==> config.mk <==
export PLATFORM = asap7
export DESIGN_NAME = blink_meter
export DESIGN_NICKNAME = d
export VERILOG_FILES = /design/src/rtl/blink_meter.sv
export SDC_FILE = /design/constraint.sdc
export NUM_CORES = 1
export LEC_CHECK = 0
export ABC_CLOCK_PERIOD_IN_PS = 357
export BUFFER_PORTS_ARGS = -buffer_cell BUFx4_ASAP7_75t_R
export CAP_MARGIN = 15
export CORE_MARGIN = 2
export CORE_UTILIZATION = 30
export CORNER = TC
export DETAILED_ROUTE_END_ITERATION = 6
export SLEW_MARGIN = 10
export SYNTH_ARGS = -nofsm -noshare
export SYNTH_HDL_FRONTEND = slang
export SYNTH_SLANG_ARGS = --single-unit
==> constraint.sdc <==
# times in ps, capacitances in fF
create_clock -name clk -period 357 [get_ports clk]
set_input_delay 35.7 -clock clk [delete_from_list [all_inputs] [get_ports clk]]
set_output_delay 35.7 -clock clk [all_outputs]
set_load 1 [all_outputs]
==> src/rtl/blink_meter.sv <==
// Measures rise-to-rise period and high time of an asynchronous pulse input in clock cycles,
// publishing each result with a one-cycle strobe and tracking lock/timeout status.
module blink_meter #(
  parameter int unsigned CNT_W          = 32,
  parameter int unsigned TIMEOUT_CYCLES = 125_000_000
) (
  input  logic             clk,
  input  logic             rst_n,
  input  logic             sig_in,
  output logic [CNT_W-1:0] period,
  output logic [CNT_W-1:0] high_time,
  output logic             meas_valid,
  output logic             locked,
  output logic             timeout
);

  localparam logic [CNT_W-1:0] CntMax     = '1;
  localparam logic [CNT_W-1:0] CntOne     = CNT_W'(1);
  localparam logic [CNT_W-1:0] TimeoutVal = CNT_W'(TIMEOUT_CYCLES);

  typedef enum logic [1:0] {StIdle, StArmed, StTracking} state_e;

  state_e           state_q;
  logic             sync_q;
  logic             s_q;
  logic             s_d_q;
  logic             rise;
  logic [CNT_W-1:0] cnt_q;
  logic [CNT_W-1:0] hcnt_q;

  // Two-flop synchronizer followed by one delay stage for edge detection.
  always_ff @(posedge clk) begin
    if (!rst_n) begin
      sync_q <= 1'b0;
      s_q    <= 1'b0;
      s_d_q  <= 1'b0;
    end else begin
      sync_q <= sig_in;
      s_q    <= sync_q;
      s_d_q  <= s_q;
    end
  end

  assign rise = s_q & ~s_d_q;

  always_ff @(posedge clk) begin
    if (!rst_n) begin
      cnt_q  <= '0;
      hcnt_q <= '0;
    end else if (rise) begin
      cnt_q  <= CntOne;
      hcnt_q <= CntOne;
    end else begin
      if (cnt_q != CntMax) begin
        cnt_q <= cnt_q + CntOne;
      end
      if (s_q && (hcnt_q != CntMax)) begin
        hcnt_q <= hcnt_q + CntOne;
      end
    end
  end

  // A rise always takes priority over the timeout compare.
  always_ff @(posedge clk) begin
    if (!rst_n) begin
      state_q    <= StIdle;
      period     <= '0;
      high_time  <= '0;
      meas_valid <= 1'b0;
      locked     <= 1'b0;
      timeout    <= 1'b0;
    end else begin
      meas_valid <= 1'b0;
      case (state_q)
        StIdle: begin
          if (rise) begin
            state_q <= StArmed;
          end
        end
        StArmed, StTracking: begin
          if (rise) begin
            state_q    <= StTracking;
            period     <= cnt_q;
            high_time  <= hcnt_q;
            meas_valid <= 1'b1;
            locked     <= 1'b1;
            timeout    <= 1'b0;
          end else if (cnt_q == TimeoutVal) begin
            state_q <= StIdle;
            locked  <= 1'b0;
            timeout <= 1'b1;
          end
        end
        default: state_q <= StIdle;
      endcase
    end
  end

endmodule

==> asap7_excerpts/config.mk <==
# Excerpt of asap7/config.mk
# A value set with ?= is a default, which the design's own settings replace.
export DONT_USE_CELLS          = *x1p*_ASAP7* *xp*_ASAP7*
export DONT_USE_CELLS          += SDF* ICG*
export MIN_ROUTING_LAYER       ?= M2
export MIN_CLK_ROUTING_LAYER   ?= M4
export MAX_ROUTING_LAYER       ?= M7
==> asap7_excerpts/tech.lef <==
# Excerpt of asap7/lef/asap7_tech_1x_201209.lef
LAYER M1
  TYPE ROUTING ;
  DIRECTION VERTICAL ;
  PITCH 0.036 ;
  WIDTH 0.018 ;
END M1
LAYER M2
  TYPE ROUTING ;
  DIRECTION HORIZONTAL ;
  WIDTH 0.018 ;
  PITCH 0.045 0.036 ;
END M2
LAYER M3
  TYPE ROUTING ;
  DIRECTION VERTICAL ;
  PITCH 0.036 ;
  WIDTH 0.018 ;
END M3
LAYER M4
  TYPE ROUTING ;
  DIRECTION HORIZONTAL ;
  PITCH 0.048 ;
  WIDTH 0.024 ;
END M4
LAYER M5
  TYPE ROUTING ;
  DIRECTION VERTICAL ;
  PITCH 0.048 ;
  WIDTH 0.024 ;
END M5
LAYER M6
  TYPE ROUTING ;
  DIRECTION HORIZONTAL ;
  PITCH 0.064 ;
  WIDTH 0.032 ;
END M6
LAYER M7
  TYPE ROUTING ;
  DIRECTION VERTICAL ;
  PITCH 0.064 ;
  WIDTH 0.032 ;
  TYPE ROUTING ;
  DIRECTION VERTICAL ;
END M7
# Excerpt of asap7/lef/asap7sc7p5t_28_R_1x_220121a.lef
SITE asap7sc7p5t
  CLASS CORE ;
  SIZE 0.054 BY 0.270 ;
END asap7sc7p5t
==> asap7_excerpts/setRC.tcl <==
# Excerpt of asap7/setRC.tcl
# kohm/um and fF/um, for estimates until the routed wires are extracted.
set_layer_rc -layer M2 -resistance 4.62311E-02 -capacitance 1.84542E-01
set_layer_rc -layer M3 -resistance 3.63251E-02 -capacitance 1.53955E-01
set_layer_rc -layer M4 -resistance 2.03083E-02 -capacitance 1.89434E-01
set_layer_rc -layer M5 -resistance 1.93005E-02 -capacitance 1.71593E-01
set_layer_rc -layer M6 -resistance 1.18619E-02 -capacitance 1.76146E-01
set_layer_rc -layer M7 -resistance 1.25311E-02 -capacitance 1.47030E-01
set_wire_rc -signal -resistance 3.23151E-02 -capacitance 1.73323E-01
set_wire_rc -clock -resistance 5.13971E-02 -capacitance 1.44549E-01
==> asap7_excerpts/cells.lib <==
/* An excerpt, not the whole library; the values are those that the flow read. It holds, for a
   selection of cell families, the type with the most total area after synthesis of the first run.
   It also covers part of the worst setup path after layout of the first run. Some of that path's
   arcs have their delay table, in full. All files have the units and conditions of the first. Other
   cells, attributes and tables are omitted. */
/* asap7/lib/NLDM/asap7sc7p5t_AO_RVT_TT_nldm_211120.lib.gz */
library (asap7sc7p5t_AO_RVT_TT_nldm_211120) {
  delay_model : table_lookup;
  capacitive_load_unit (1,ff);
  leakage_power_unit : "1pW";
  time_unit : "1ps";
  voltage_unit : "1V";
  nom_temperature : 25;
  nom_voltage : 0.7;
  operating_conditions (PVT_0P7V_25C) {
    process : 1;
    temperature : 25;
    voltage : 0.7;
  }
  lu_table_template (delay_template_7x7_x1) {
    variable_1 : input_net_transition;
    variable_2 : total_output_net_capacitance;
  }
  cell (AOI21x1_ASAP7_75t_R) {
    area : 0.11664;
    pin (Y) {
      direction : output;
      function : "(!A1 * !B) + (!A2 * !B)";
      timing () {
        related_pin : "A2";
        timing_sense : negative_unate;
        timing_type : combinational;
        cell_rise (delay_template_7x7_x1) {
          index_1 ("5, 10, 20, 40, 80, 160, 320");
          index_2 ("0.36, 0.72, 1.44, 2.88, 5.76, 11.52, 23.04");
          values ( \
            "8.81627, 10.2534, 13.0825, 18.6841, 29.846, 52.1161, 96.6249", \
            "10.205, 11.6247, 14.4887, 20.0967, 31.2791, 53.5571, 98.0454", \
            "12.4691, 14.1163, 17.1697, 22.8172, 33.9947, 56.2696, 100.784", \
            "15.6743, 17.6764, 21.3561, 27.8388, 39.3208, 61.6117, 106.311", \
            "20.0445, 22.7222, 27.3163, 35.4464, 48.9634, 72.4076, 117.14", \
            "26.1347, 29.6034, 35.6474, 46.218, 63.007, 91.2883, 138.723", \
            "35.3782, 39.8761, 47.9934, 61.3944, 83.2175, 118.549, 175.997" \
          );
        }
      }
    }
    pin (A1) {
      direction : input;
      capacitance : 1.11252;
      rise_capacitance : 1.09883;
      fall_capacitance : 1.11252;
    }
    pin (A2) {
      direction : input;
      capacitance : 0.963289;
      rise_capacitance : 0.963289;
      fall_capacitance : 0.962465;
    }
    pin (B) {
      direction : input;
      capacitance : 1.13437;
      rise_capacitance : 1.13437;
      fall_capacitance : 1.1324;
    }
  }
}
/* asap7/lib/NLDM/asap7sc7p5t_OA_RVT_TT_nldm_211120.lib.gz */
library (asap7sc7p5t_OA_RVT_TT_nldm_211120) {
  cell (OA211x2_ASAP7_75t_R) {
    area : 0.11664;
    leakage_power () {
      value : 158.446;
    }
    pin (Y) {
      direction : output;
      function : "(A1 * B * C) + (A2 * B * C)";
    }
    pin (A1) {
      direction : input;
      capacitance : 0.488092;
      rise_capacitance : 0.483123;
      fall_capacitance : 0.488092;
    }
    pin (A2) {
      direction : input;
      capacitance : 0.516908;
      rise_capacitance : 0.516651;
      fall_capacitance : 0.516908;
    }
    pin (B) {
      direction : input;
      capacitance : 0.393812;
      rise_capacitance : 0.393812;
      fall_capacitance : 0.387549;
    }
    pin (C) {
      direction : input;
      capacitance : 0.404454;
      rise_capacitance : 0.404454;
      fall_capacitance : 0.395856;
    }
  }
}
/* asap7/lib/NLDM/asap7sc7p5t_SEQ_RVT_TT_nldm_220123.lib */
library (asap7sc7p5t_SEQ_RVT_TT_nldm_220123) {
  cell (DFFHQNx1_ASAP7_75t_R) {
    area : 0.2916;
    leakage_power () {
      value : 229.737;
    }
    pin (QN) {
      direction : output;
      function : "IQN";
    }
    pin (CLK) {
      direction : input;
      capacitance : 0.474736;
      rise_capacitance : 0.474467;
      fall_capacitance : 0.474736;
    }
    pin (D) {
      direction : input;
      capacitance : 0.558822;
      rise_capacitance : 0.558822;
      fall_capacitance : 0.555706;
    }
    ff (IQN,IQNN) {
      clocked_on : "CLK";
      next_state : "!D";
    }
  }
}
/* asap7/lib/NLDM/asap7sc7p5t_SIMPLE_RVT_TT_nldm_211120.lib.gz */
library (asap7sc7p5t_SIMPLE_RVT_TT_nldm_211120) {
  lu_table_template (delay_template_7x7_x1) {
    variable_1 : input_net_transition;
    variable_2 : total_output_net_capacitance;
  }
  cell (NAND2x1_ASAP7_75t_R) {
    area : 0.08748;
    leakage_power () {
      value : 91.2355;
    }
    pin (Y) {
      direction : output;
      function : "(!A) + (!B)";
    }
    pin (A) {
      direction : input;
      capacitance : 0.990183;
      rise_capacitance : 0.990183;
      fall_capacitance : 0.953971;
    }
    pin (B) {
      direction : input;
      capacitance : 0.990331;
      rise_capacitance : 0.988843;
      fall_capacitance : 0.990331;
    }
  }
  cell (OR3x1_ASAP7_75t_R) {
    area : 0.08748;
    pin (Y) {
      direction : output;
      function : "(A) + (B) + (C)";
      timing () {
        related_pin : "B";
        timing_sense : positive_unate;
        timing_type : combinational;
        cell_fall (delay_template_7x7_x1) {
          index_1 ("5, 10, 20, 40, 80, 160, 320");
          index_2 ("0.72, 1.44, 2.88, 5.76, 11.52, 23.04, 46.08");
          values ( \
            "27.4302, 31.0292, 36.947, 47.2419, 66.3424, 103.807, 178.462", \
            "28.5706, 32.1562, 38.094, 48.3869, 67.5059, 104.964, 179.622", \
            "30.9661, 34.5532, 40.4876, 50.7821, 69.9154, 107.366, 182.025", \
            "35.4464, 39.0772, 45.0603, 55.3883, 74.5117, 111.955, 186.613", \
            "42.1911, 46.0072, 52.2006, 62.8343, 82.1971, 119.682, 194.327", \
            "52.2049, 56.285, 62.7755, 73.5906, 93.0974, 131.046, 205.641", \
            "67.7803, 72.1708, 79.2073, 90.3937, 110.074, 147.822, 223.104" \
          );
        }
      }
    }
    pin (A) {
      direction : input;
      capacitance : 0.591509;
      rise_capacitance : 0.591509;
      fall_capacitance : 0.589412;
    }
    pin (B) {
      direction : input;
      capacitance : 0.553062;
      rise_capacitance : 0.541743;
      fall_capacitance : 0.553062;
    }
    pin (C) {
      direction : input;
      capacitance : 0.553348;
      rise_capacitance : 0.540973;
      fall_capacitance : 0.553348;
    }
  }
  cell (OR4x1_ASAP7_75t_R) {
    area : 0.10206;
    leakage_power () {
      value : 88.8269;
    }
    pin (Y) {
      direction : output;
      function : "(A) + (B) + (C) + (D)";
    }
    pin (A) {
      direction : input;
      capacitance : 0.596175;
      rise_capacitance : 0.596175;
      fall_capacitance : 0.592498;
    }
    pin (B) {
      direction : input;
      capacitance : 0.551855;
      rise_capacitance : 0.541074;
      fall_capacitance : 0.551855;
    }
    pin (C) {
      direction : input;
      capacitance : 0.547777;
      rise_capacitance : 0.537029;
      fall_capacitance : 0.547777;
    }
    pin (D) {
      direction : input;
      capacitance : 0.567232;
      rise_capacitance : 0.554792;
      fall_capacitance : 0.567232;
    }
  }
}
Word level (Yosys, flattened, before mapping)
Index checks and enable logic that the tools add are counted.
- equal/unequal tests: 7
- reduce and logical (&&, ||, !) cells: 11
- bitwise operators: 3
- $add $sub $neg: 2
- multiplexer cells: 13
- operators by type and width (operator ; number):
    $add A32 B1 Y32 const B ; 2
    $ne A32 B32 Y1 const B ; 2
    $eq A32 B27 Y1 const B ; 1
    $mux W1 ; 9
    $reduce_and A2 Y1 ; 4
    $mux W2 ; 3
    $reduce_bool A2 Y1 ; 3
    $pmux W2 S2 ; 1
    $reduce_or A2 Y1 ; 2
    $ne A3 B3 Y1 const B ; 1
    $eq A2 B1 Y1 const B ; 1
    $eq A2 B2 Y1 const B ; 1
    $logic_not A2 Y1 ; 1
    $ne A2 B2 Y1 const B ; 1
    $not A1 Y1 ; 2
    $and A1 B1 Y1 ; 1
    $logic_and A1 B1 Y1 ; 1
- output and inout bits: 67
- flip-flop bits (word level): 136
- bits of input ports: 3
- logic and storage cells: 49

Longest topological paths before layout
Gate-level depths: netlist of the first run.
- depth after elaboration: 4
- mapped depth: 9
- depth with buffers taken out: 6

Worst setup path before layout of the first run
No wires, ideal clock.
- kind: register to register
- from: reg hcnt_q[3]
- to: reg hcnt_q[31]
- arrival: 332.9 ps
- cell stages (with the launch flop): 8
- setup slack: 2.5 ps
- clock period less this slack: 354.5 ps
- cell sequence: DFFHQNx1 -> OR5x1 -> OR3x1 -> BUFx3 -> OR3x1 -> OR4x1 -> OR5x1 -> AOI21x1
- longest elaborated chain between the ends: 2
- elaborated cells between the ends (all ways): 3
- classes of those cells: add/sub (1); eq/ne (1); reduce/logical (1)
- RTL lines (what ; RTL line ; RTL):
    start, declared ; 29 ; logic [CNT_W-1:0] hcnt_q;
    start signal, assigned ; 52 ; hcnt_q <= CntOne;
    start signal, assigned ; 58 ; hcnt_q <= hcnt_q + CntOne;
    branches (longest 2 deep; another with $add A32 B1 Y32) ; - ;
Several ways; the timed one is not identified.
A chain may end at the register's enable or synchronous reset.

Worst setup path after layout of the first run
- from: reg hcnt_q[4]
- to: reg hcnt_q[31]
Same word-level chain as after synthesis.

The excerpt's cells in the synthesized netlist of the first run
- cells by type (cell ; number ; area (um^2)):
    DFFHQNx1 ; 136 ; 39.658
    OA211x2 ; 73 ; 8.515
    NAND2x1 ; 80 ; 6.998
    OR4x1 ; 38 ; 3.878
    OR3x1 ; 28 ; 2.449
    AOI21x1 ; 5 ; 0.583
    other types (21) ; 286 ; 24.553
    all cells ; 646 ; 86.634

Worst setup path after layout of the first run, arc by arc
With extracted wires. A load is pins plus wire; the timer also models wire resistance, so a delay can differ from the table's value at that load.
- kind: register to register
- launch clock arrival: 82.6 ps
- arc by arc (cell ; arc ; transitions ; input wire delay (ps) ; input slew (ps) ; fanout ; output load (fF) ; cell delay (ps) ; output arrival (ps)):
    DFFHQNx1 ; CLK->QN ; rise->fall ; 0.0 ; 14.8 ; 2 ; 1.33 ; 53.1 ; 135.7
    OR5x1 ; E->Y ; fall->fall ; 0.1 ; 24.0 ; 3 ; 2.00 ; 56.3 ; 192.2
    OR3x1 ; C->Y ; fall->fall ; 0.1 ; 26.1 ; 4 ; 4.40 ; 47.0 ; 239.3
    OR3x1 ; B->Y ; fall->fall ; 0.6 ; 38.7 ; 4 ; 2.83 ; 44.4 ; 284.3
    OR4x1 ; D->Y ; fall->fall ; 0.3 ; 26.9 ; 3 ; 2.49 ; 49.5 ; 334.1
    OR5x1 ; E->Y ; fall->fall ; 0.2 ; 26.9 ; 1 ; 1.02 ; 51.4 ; 385.7
    AOI21x1 ; A2->Y ; fall->rise ; 0.0 ; 18.3 ; 1 ; 0.65 ; 13.4 ; 399.1
- arrival: 399.2 ps
- required time: 425.0 ps
- setup slack: 25.9 ps

==> flow_summary_export.csv, run 1 <==
group,metric,value,unit
run_status,status,"finished clean",
global_route,grt_use_total,0.04865,
worst_setup_path,start_kind,"register",
route,drt-m2-wl,804,um
cts,clk_pin_slew,15,ps
worst_setup_path,path_cells,"OR5x1 -> OR3x1 -> OR3x1 -> OR4x1 -> OR5x1 -> AOI21x1",
hold_path,worstHoldEndpoint,"sync_q$_SDFF_PN0_",
place,io_buffers,69,
sta,finalCritPeriodShare,0.9276,
sta,skew,5.973,ps
global_route,grt_pass1_wl,2751,um
yosys,yosysWarnings,1,
cts,htree_levels,4,
yosys,synth_area_leaders,"DFFHQNx1 46%, OA211x2 9.8%, NAND2x1 8.1%",
yosys,syn_area_per_cell,0.1341,um^2
sta,hold_ws,13.74,ps
hold_path,hold_path_class,"in2reg",
yosys,ys_seq_elements,136,
sta,rsz0062_at_grt,"false",
floorplanning,rows,62,
yosys,syn_nets,649,
worst_setup_path,critical_path_class,"reg2reg",
floorplanning,die_area,440.7,um^2
worst_setup_path,critPathMaxFanout,4,
route,routed.top_layer,"M5",
sta,tns,0,ps
place,gp_congestion,0.5382,
global_route,first_global_vias,5264,
floorplanning,die_w,20.99,um
route,wl_m4,156,um
worst_setup_path,rrSetupSlack,26,ps
floorplanning,core_area,282.9,um^2
finish,layout-drive-gt1-share,0.3856,
route,vias,5771,
hold_path,hp-start,"sig_in",
route,drt_iter0_markers,108,
sta,relSlewSlack,0.5533,
worst_setup_path,r2r_end,"hcnt_q[31]$_SDFFE_PP0P_",
route,drt_wl_total,1740,um
yosys,synth_area,86.63,um^2
sta,worst_pin_slew,142.9,ps
yosys,synth_top_cell_area_share,0.4578,
sta,period_needed,331.1,ps
route,via_per_inst,6.492,
cts,clockBufferDepth,2,
finish,syn2layout_area_growth,21.34,%
yosys,syn_inst,646,
yosys,synthArstFlopShare,0,
place,hpwl,1258,um
cts,root_buffer,"BUFx4",
route,routed-wl-m3,722,um
yosys,synth_common_cells,"136 x DFFHQNx1, 85 x INVx1, 80 x NAND2x1",
worst_setup_path,reg2reg_depth,6,
floorplanning,start_util,0.3062,
worst_setup_path,critPathArrivalTime,399,ps
cts,cts_resized,0,
worst_setup_path,r2r_start,"hcnt_q[4]$_SDFFE_PP0P_",
worst_setup_path,cp-end-kind,"register",
finish,nets,755,
finish,diodes,0,
yosys,yosys.cell_types.count,27,
worst_setup_path,max_stage_delay,56,ps
yosys,synth.most_common_cell,"DFFHQNx1",
worst_setup_path,crit_path_top_delay_cell,"OR5x1",
floorplanning,io_pins,70,
finish,fin_util,0.3715,
sta,max_freq,3.020,GHz
yosys,ys.flop_type,"DFFHQNx1",
cts,tritoncts,"built",
route,antenna_left,0,
global_route,grt_overflow_total,0,
power_and_ir_drop,power_leakage,0.1135,uW
worst_setup_path,crit_start,"hcnt_q[4]$_SDFFE_PP0P_",
worst_setup_path,worst_path_dominant_cell_family,"simple AND/OR/NAND/NOR gates",
sta,slew_violations,0,
global_route,grt_max_degree,98,
floorplanning,die_h,20.99,um
route,drt-pass1-iter-count,4,
worst_setup_path,path_buf_inv,0,
power_and_ir_drop,ir_drop,0.002743,V
yosys,ys_seq_area_frac,0.4578,
route,wl_per_cell,1.957,um
worst_setup_path,cp_data_required_time,425,ps
yosys,synth_top_area_cell,"DFFHQNx1",
sta,hold_viol,0,
cts,clock-sinks,136,
cts,cts_made_buffers,17,
sta,setup_viol,0,
route,drc_errors,0,
cts,clk_latency,84,ps
job,maxCapViolations,0,
hold_path,hold_depth,4,
power_and_ir_drop,powerDensity,9321,nW/um^2
-- metrics by stage --
step | power (uW) | instances | worst slack (ps) | area, um^2
after floorplan | 500.9 | 646 | 2.492 | 86.63
after global placement | 510.6 | 855 | 30.77 | 99.38
after detailed placement | 510.6 | 855 | 27.75 | 99.38
after CTS | 987.2 | 889 | 27.64 | 105.1
after global routing | 1002 | 889 | 16.58 | 105.1
final | 979.8 | 889 | 25.86 | 105.1
-- metal layers --
layer	global-route usage	vias to the layer above
M1	-	2423
M2	0.1220	3069
M3	0.07930	225
M4	0.02198	54
M5	0.01730	0
M6	0	0
M7	0	-
-- worst register-to-register path, delay by kind of cell (launching register included) --
family / cells / stage delay, ps
AO/OA/AOI/OAI: 1 / 13
flip-flops: 1 / 53
AND/OR/NAND/NOR: 5 / 250
-- flip-flops by register name (all words and copies together) (netlist names) --
name        flops
s_d_q           1
hcnt_q         32
period         32
sync_q          1
meas_valid      1
cnt_q          32
high_time      32
locked          1
timeout         1
s_q             1
state_q         2
-- cell type report --
class / instances / area [um^2]
Multi-Input combinational cell: 383 / 40.10
Tap cell: 124 / 3.616
Timing Repair Buffer: 129 / 12.44
Inverter: 85 / 3.718
Clock inverter: 6 / 0.5540
Clock buffer: 26 / 5.045
Sequential cell: 136 / 39.66
Fill cell: 1285 / 177.8
-- how the worst max path moves through the flow --
stage                                    to  depth (start not counted)
global placement    hcnt_q[31]$_SDFFE_PP0P_                          6
detailed placement  hcnt_q[31]$_SDFFE_PP0P_                          6
finish              hcnt_q[31]$_SDFFE_PP0P_                          6
CTS                 hcnt_q[31]$_SDFFE_PP0P_                          6
global route         hcnt_q[8]$_SDFFE_PP0P_                          6
floorplan           hcnt_q[31]$_SDFFE_PP0P_                          7
-- cells in the final DEF, fill, tap and decap left out, types with 3 or more instances in the layout --
master,count
INVx1,85
DFFHQNx1,136
AND4x1,5
AND2x2,25
OAI21x1,19
AOI211x1,7
INVx3,3
OR5x1,10
NOR3x1,8
OA211x2,73
AOI21x1,5
OR2x2,16
BUFx2,3
AND3x1,33
OR4x1,38
BUFx10,21
BUFx4f,3
BUFx3,56
NAND2x1,80
XOR2x2,15
OR3x1,28
NOR2x1,6
BUFx4,70
AO21x1,6
-- repair_timing --
| item | 4_1_cts | 5_1_grt |
|---|---|---|
| endpoints found under the hold margin | 1 | 0 |
| hold buffers | 2 | 0 |
| setup buffers | 0 | 0 |
-- cell families (layout without fill, tap and decap cells) --
logic type                after synthesis  count (layout)  share of synthesized area
AOI/OAI and AO/OA                     114             114                     0.1580
xor gates and xnor gates               17              17                    0.03147
buffers and inverters                 127             246                    0.07943
DFF                                   136             136                     0.4578
and+or+nand+nor                       252             252                     0.2733
-- power breakdown --
part	switching [uW]	total [uW]	internal [uW]
clock	187	484	297
combinational	19.1	34.1	14.9
sequential	2.01	462	460
Note: power is estimated with default switching activity, not from simulation.
==> inputs of run 2 (changes only) <==
RECOVER_POWER = 50   (was default)
==> run 2 against run 1 <==
Net effect: critical path depth unchanged; global-route usage unchanged; clock power about the same; utilization hardly changed; maximum frequency is the same; via count is essentially flat; combinational power about the same; count of clock-buffer cells in the layout did not move; non-clock buffer count is the same; cell area is essentially flat; worst setup slack did not move; first-iteration DRC count did not move.
==> flow_summary_export.csv, run 2 (synthesis results as in run 1) <==
group,metric,value,unit
run_status,status,"finished clean",
worst_setup_path,crit_path_top_delay_cell,"OR5x1",
floorplanning,start_util,0.3062,
route,vias,5772,
power_and_ir_drop,powerDensity,9324,nW/um^2
global_route,first_global_vias,5264,
sta,slew_violations,0,
place,io_buffers,69,
hold_path,hold_path_class,"in2reg",
worst_setup_path,max_stage_delay,56,ps
cts,clock-sinks,136,
global_route,grt_max_degree,98,
sta,finalCritPeriodShare,0.9276,
finish,fin_util,0.3714,
sta,max_freq,3.020,GHz
place,hpwl,1258,um
cts,hold_buffers,2,
worst_setup_path,critPathArrivalTime,399,ps
finish,diodes,0,
sta,skew,5.973,ps
worst_setup_path,worst_path_dominant_cell_family,"simple AND/OR/NAND/NOR gates",
global_route,grt_overflow_total,0,
route,wl_per_cell,1.957,um
cts,clk_pin_slew,15,ps
worst_setup_path,cp-end-kind,"register",
route,routed-wl-m3,722,um
route,drt-m2-wl,804,um
worst_setup_path,critPathMaxFanout,4,
worst_setup_path,cp_data_required_time,425,ps
power_and_ir_drop,power_leakage,0.1134,uW
cts,clockBufferDepth,2,
route,drt_iter0_markers,108,
global_route,grt_pass1_wl,2751,um
route,wl_m4,156,um
cts,cts_setup_buffers,0,
floorplanning,die_w,20.99,um
cts,clk_latency,84,ps
finish,final_cell_mix,"136 x DFFHQNx1, 85 x INVx1, 80 x NAND2x1",
cts,htree_levels,4,
job,maxCapViolations,0,
floorplanning,die_area,440.7,um^2
route,via_per_inst,6.493,
sta,tns,0,ps
sta,period_needed,331.1,ps
route,drc_errors,0,
finish,layout-drive-gt1-share,0.3856,
finish,syn2layout_area_growth,21.29,%
floorplanning,rows,62,
sta,rsz0062_at_grt,"false",
sta,worst_pin_slew,149.4,ps
route,routed.top_layer,"M5",
cts,tritoncts,"built",
worst_setup_path,critical_path_class,"reg2reg",
sta,setup_viol,0,
place,gp_congestion,0.5382,
power_and_ir_drop,ir_drop,0.002743,V
route,drt-pass1-iter-count,4,
worst_setup_path,path_buf_inv,0,
cts,root_buffer,"BUFx4",
floorplanning,die_h,20.99,um
sta,hold_viol,0,
cts,cts_made_buffers,17,
floorplanning,io_pins,70,
finish,nets,755,
route,antenna_left,0,
cts,cts_resized,0,
worst_setup_path,start_kind,"register",
sta,relSlewSlack,0.5332,
sta,hold_ws,13.74,ps
finish,final_common_cell,"DFFHQNx1",
worst_setup_path,path_cells,"OR5x1 -> OR3x1 -> OR3x1 -> OR4x1 -> OR5x1 -> AOI21x1",
global_route,grt_use_total,0.04865,
floorplanning,core_area,282.9,um^2
route,drt_wl_total,1740,um
==> run 2: cell types whose count changed in the layout (fill, tap and decap cells not counted) <==
cell / delta
BUFx3: -1
BUFx4: -1
BUFx2: +2
==> run 2: path summary, 6_finish.rpt <==
check                         start                       to  slack (ps)  cells past startpoint
max          hcnt_q[4]$_SDFFE_PP0P_  hcnt_q[31]$_SDFFE_PP0P_          26                      6
min                          sig_in        sync_q$_SDFF_PN0_          14                      4
max reg2reg  hcnt_q[4]$_SDFFE_PP0P_  hcnt_q[31]$_SDFFE_PP0P_          26                      6
min reg2reg       sync_q$_SDFF_PN0_           s_q$_SDFF_PN0_          45                      1
==> run 2: power breakdown <==
part | internal (uW) | total, uW | switching, uW | leakage [uW]
Sequential | 460 | 462 | 2.01 | 0.0298
Combinational | 14.8 | 34.0 | 19.1 | 0.0754
Clock | 297 | 484 | 187 | 0.00812
==> run 2: final cells by class <==
cell class / count / area (um^2)
Inverter: 85 / 3.718
Clock buffer: 26 / 5.045
Clock inverter: 6 / 0.5540
Sequential cell: 136 / 39.66
Fill cell: 1286 / 177.9
Multi-Input combinational cell: 383 / 40.10
Tap cell: 124 / 3.616
Timing Repair Buffer: 129 / 12.39
==> run 2: worst min-delay path: stages <==
cell and delay (ps):
BUFx2 15, BUFx4 24, BUFx2 18, AND2x2 17
==> run 2: through the flow <==
step | power [uW] | area (um^2) | cells | setup WS, ps
5_1_grt | 1002 | 105.1 | 889 | 16.58
3_3_place_gp | 510.6 | 99.38 | 855 | 30.77
4_1_cts | 987.2 | 105.1 | 889 | 27.64
3_5_place_dp | 510.6 | 99.38 | 855 | 27.75
6_report | 979.7 | 105.1 | 889 | 25.86
2_1_floorplan | 500.9 | 86.63 | 646 | 2.492
==> run 2: layer usage <==
metal	vias to the layer above	track usage
M1	2423	-
M5	0	0.01730
M6	0	0
M4	54	0.02198
M3	225	0.07930
M7	-	0
M2	3070	0.1220
==> inputs of run 3 (changes only) <==
==> constraint.sdc (replaced) <==
# times in ps, capacitances in fF
create_clock -name clk -period 357 [get_ports clk]
set_input_delay 89.25 -clock clk [delete_from_list [all_inputs] [get_ports clk]]
set_output_delay 89.25 -clock clk [all_outputs]
set_load 1 [all_outputs]
==> run 3 against run 2 <==
Net effect: flip-flop and latch count unchanged; clock power is 13% higher; critical path depth did not move; combinational power hardly changed; worst setup slack better by 1.1 ps; die area is the same; cell area up 0.72%.
==> flow_summary_export.csv, run 3 (synthesis results as in run 1) <==
group,metric,value,unit
place,io_buffers,69,
place,place_ws,27.75,ps
power_and_ir_drop,powerDensity,9852,nW/um^2
worst_setup_path,start_kind,"register",
power_and_ir_drop,fin_total_pwr,1043,uW
worst_setup_path,cp_common_cell,"OR4x1",
worst_setup_path,path_cells,"OR5x1 -> OR4x1 -> OR4x1 -> OR3x1 -> XOR2x2 -> AND2x2",
global_route,grt_max_degree,65,
finish,fill_cells,1390,
place,hpwl,1276,um
cts,clockBufferDepth,2,
hold_path,hold_path_class,"in2reg",
job,maxCapViolations,0,
route,drt_iter0_markers,165,
cts,clk_latency,86,ps
cts,clock-sinks,136,
sta,hold_viol,0,
cts,cts_resized,0,
sta,finalCritPeriodShare,0.9245,
worst_setup_path,critPathArrivalTime,402,ps
worst_setup_path,critPathMaxFanout,6,
floorplanning,die_w,20.99,um
route,wl_per_cell,1.966,um
place,gp_congestion,0.5342,
route,routed-wl-m3,736,um
sta,fin_ws,26.94,ps
worst_setup_path,cp-end-kind,"register",
floorplanning,die_h,20.99,um
finish,layout-drive-gt1-share,0.3848,
worst_setup_path,critical_path_class,"reg2reg",
route,drt_wl_total,1746,um
power_and_ir_drop,ir_drop,0.003743,V
route,wl_m4,158,um
finish,fin_util,0.3741,
cts,clk_pin_slew,16,ps
cts,htree_levels,4,
cts,cts_made_buffers,17,
route,drc_errors,0,
route,drt-m2-wl,794,um
cts,root_buffer,"BUFx4",
run_status,status,"finished clean",
global_route,grt_use_total,0.04852,
sta,period_needed,330.1,ps
floorplanning,io_pins,70,
sta,relSlewSlack,0.4628,
worst_setup_path,cp_data_required_time,429,ps
cts,tritoncts,"built",
cts,hold_buffers,0,
sta,max_freq,3.030,GHz
sta,slew_violations,0,
global_route,first_global_vias,5306,
floorplanning,start_util,0.3062,
finish,diodes,0,
sta,worst_pin_slew,171.9,ps
worst_setup_path,max_stage_delay,71,ps
floorplanning,rows,62,
sta,hold_ws,30.12,ps
cts,cts_setup_buffers,0,
finish,final_common_cell,"DFFHQNx1",
sta,setup_viol,0,
worst_setup_path,crit_path_top_delay_cell,"DFFHQNx1",
global_route,grt_overflow_total,0,
worst_setup_path,worst_path_dominant_cell_family,"simple AND/OR/NAND/NOR gates",
global_route,grt_pass1_wl,2721,um
route,via_per_inst,6.598,
sta,skew,6.938,ps
finish,final_cell_mix,"136 x DFFHQNx1, 85 x INVx1, 80 x NAND2x1",
power_and_ir_drop,power_leakage,0.1148,uW
route,antenna_left,0,
floorplanning,die_area,440.7,um^2
finish,syn2layout_area_growth,22.16,%
sta,tns,0,ps
route,vias,5859,
route,drt-pass1-iter-count,4,
worst_setup_path,path_buf_inv,0,
finish,nets,754,
floorplanning,core_area,282.9,um^2
sta,rsz0062_at_grt,"false",
-- run 3: cell count changes in the layout (fill, tap and decap cells not counted) --
| cell | change |
|---|---|
| BUFx24 | +2 |
| INVx6 | -2 |
| INVx5 | +1 |
| BUFx3 | -1 |
| BUFx10 | +2 |
| BUFx4f | -2 |
| INVx3 | -1 |
-- run 3: path summary, 6_finish.rpt --
| path | end | cells after the start | start | slack [ps] |
|---|---|---|---|---|
| worst max-delay path | hcnt_q[29]$_SDFFE_PP0P_ | 6 | hcnt_q[10]$_SDFFE_PP0P_ | 27 |
| worst max register to register | hcnt_q[29]$_SDFFE_PP0P_ | 6 | hcnt_q[10]$_SDFFE_PP0P_ | 27 |
| worst min-delay path | sync_q$_SDFF_PN0_ | 2 | sig_in | 30 |
| worst min register to register | s_q$_SDFF_PN0_ | 1 | sync_q$_SDFF_PN0_ | 44 |
-- run 3: power by group --
group | total, uW | internal (uW) | switching (uW)
Sequential | 462 | 460 | 2.00
Combinational | 33.7 | 14.5 | 19.1
Clock | 547 | 362 | 185
-- run 3: layout make-up --
| type | instances | area [um^2] | area share |
|---|---|---|---|
| clock buffer | 28 | 6.094 | 0.05758 |
| tap | 124 | 3.616 | 0.03416 |
| multi-input combinational | 383 | 40.10 | 0.3788 |
| timing repair buffer | 128 | 12.31 | 0.1163 |
| clock inverter | 4 | 0.3499 | 0.003306 |
| sequential | 136 | 39.66 | 0.3747 |
| inverter | 85 | 3.718 | 0.03513 |
-- run 3: layer usage --
metal,share of wire,global-route usage,up-vias
M7,0,0,-
M6,0,0,0
M5,0.033,0.01648,0
M4,0.090,0.02589,52
M3,0.42,0.08046,231
M2,0.45,0.1173,3155
M1,-,-,2421
-- run 3: through the flow --
stage | instances | instance area [um^2]
2_1_floorplan | 646 | 86.63
3_3_place_gp | 856 | 99.58
3_5_place_dp | 856 | 99.58
4_1_cts | 888 | 106.0
5_1_grt | 888 | 105.8
6_report | 888 | 105.8
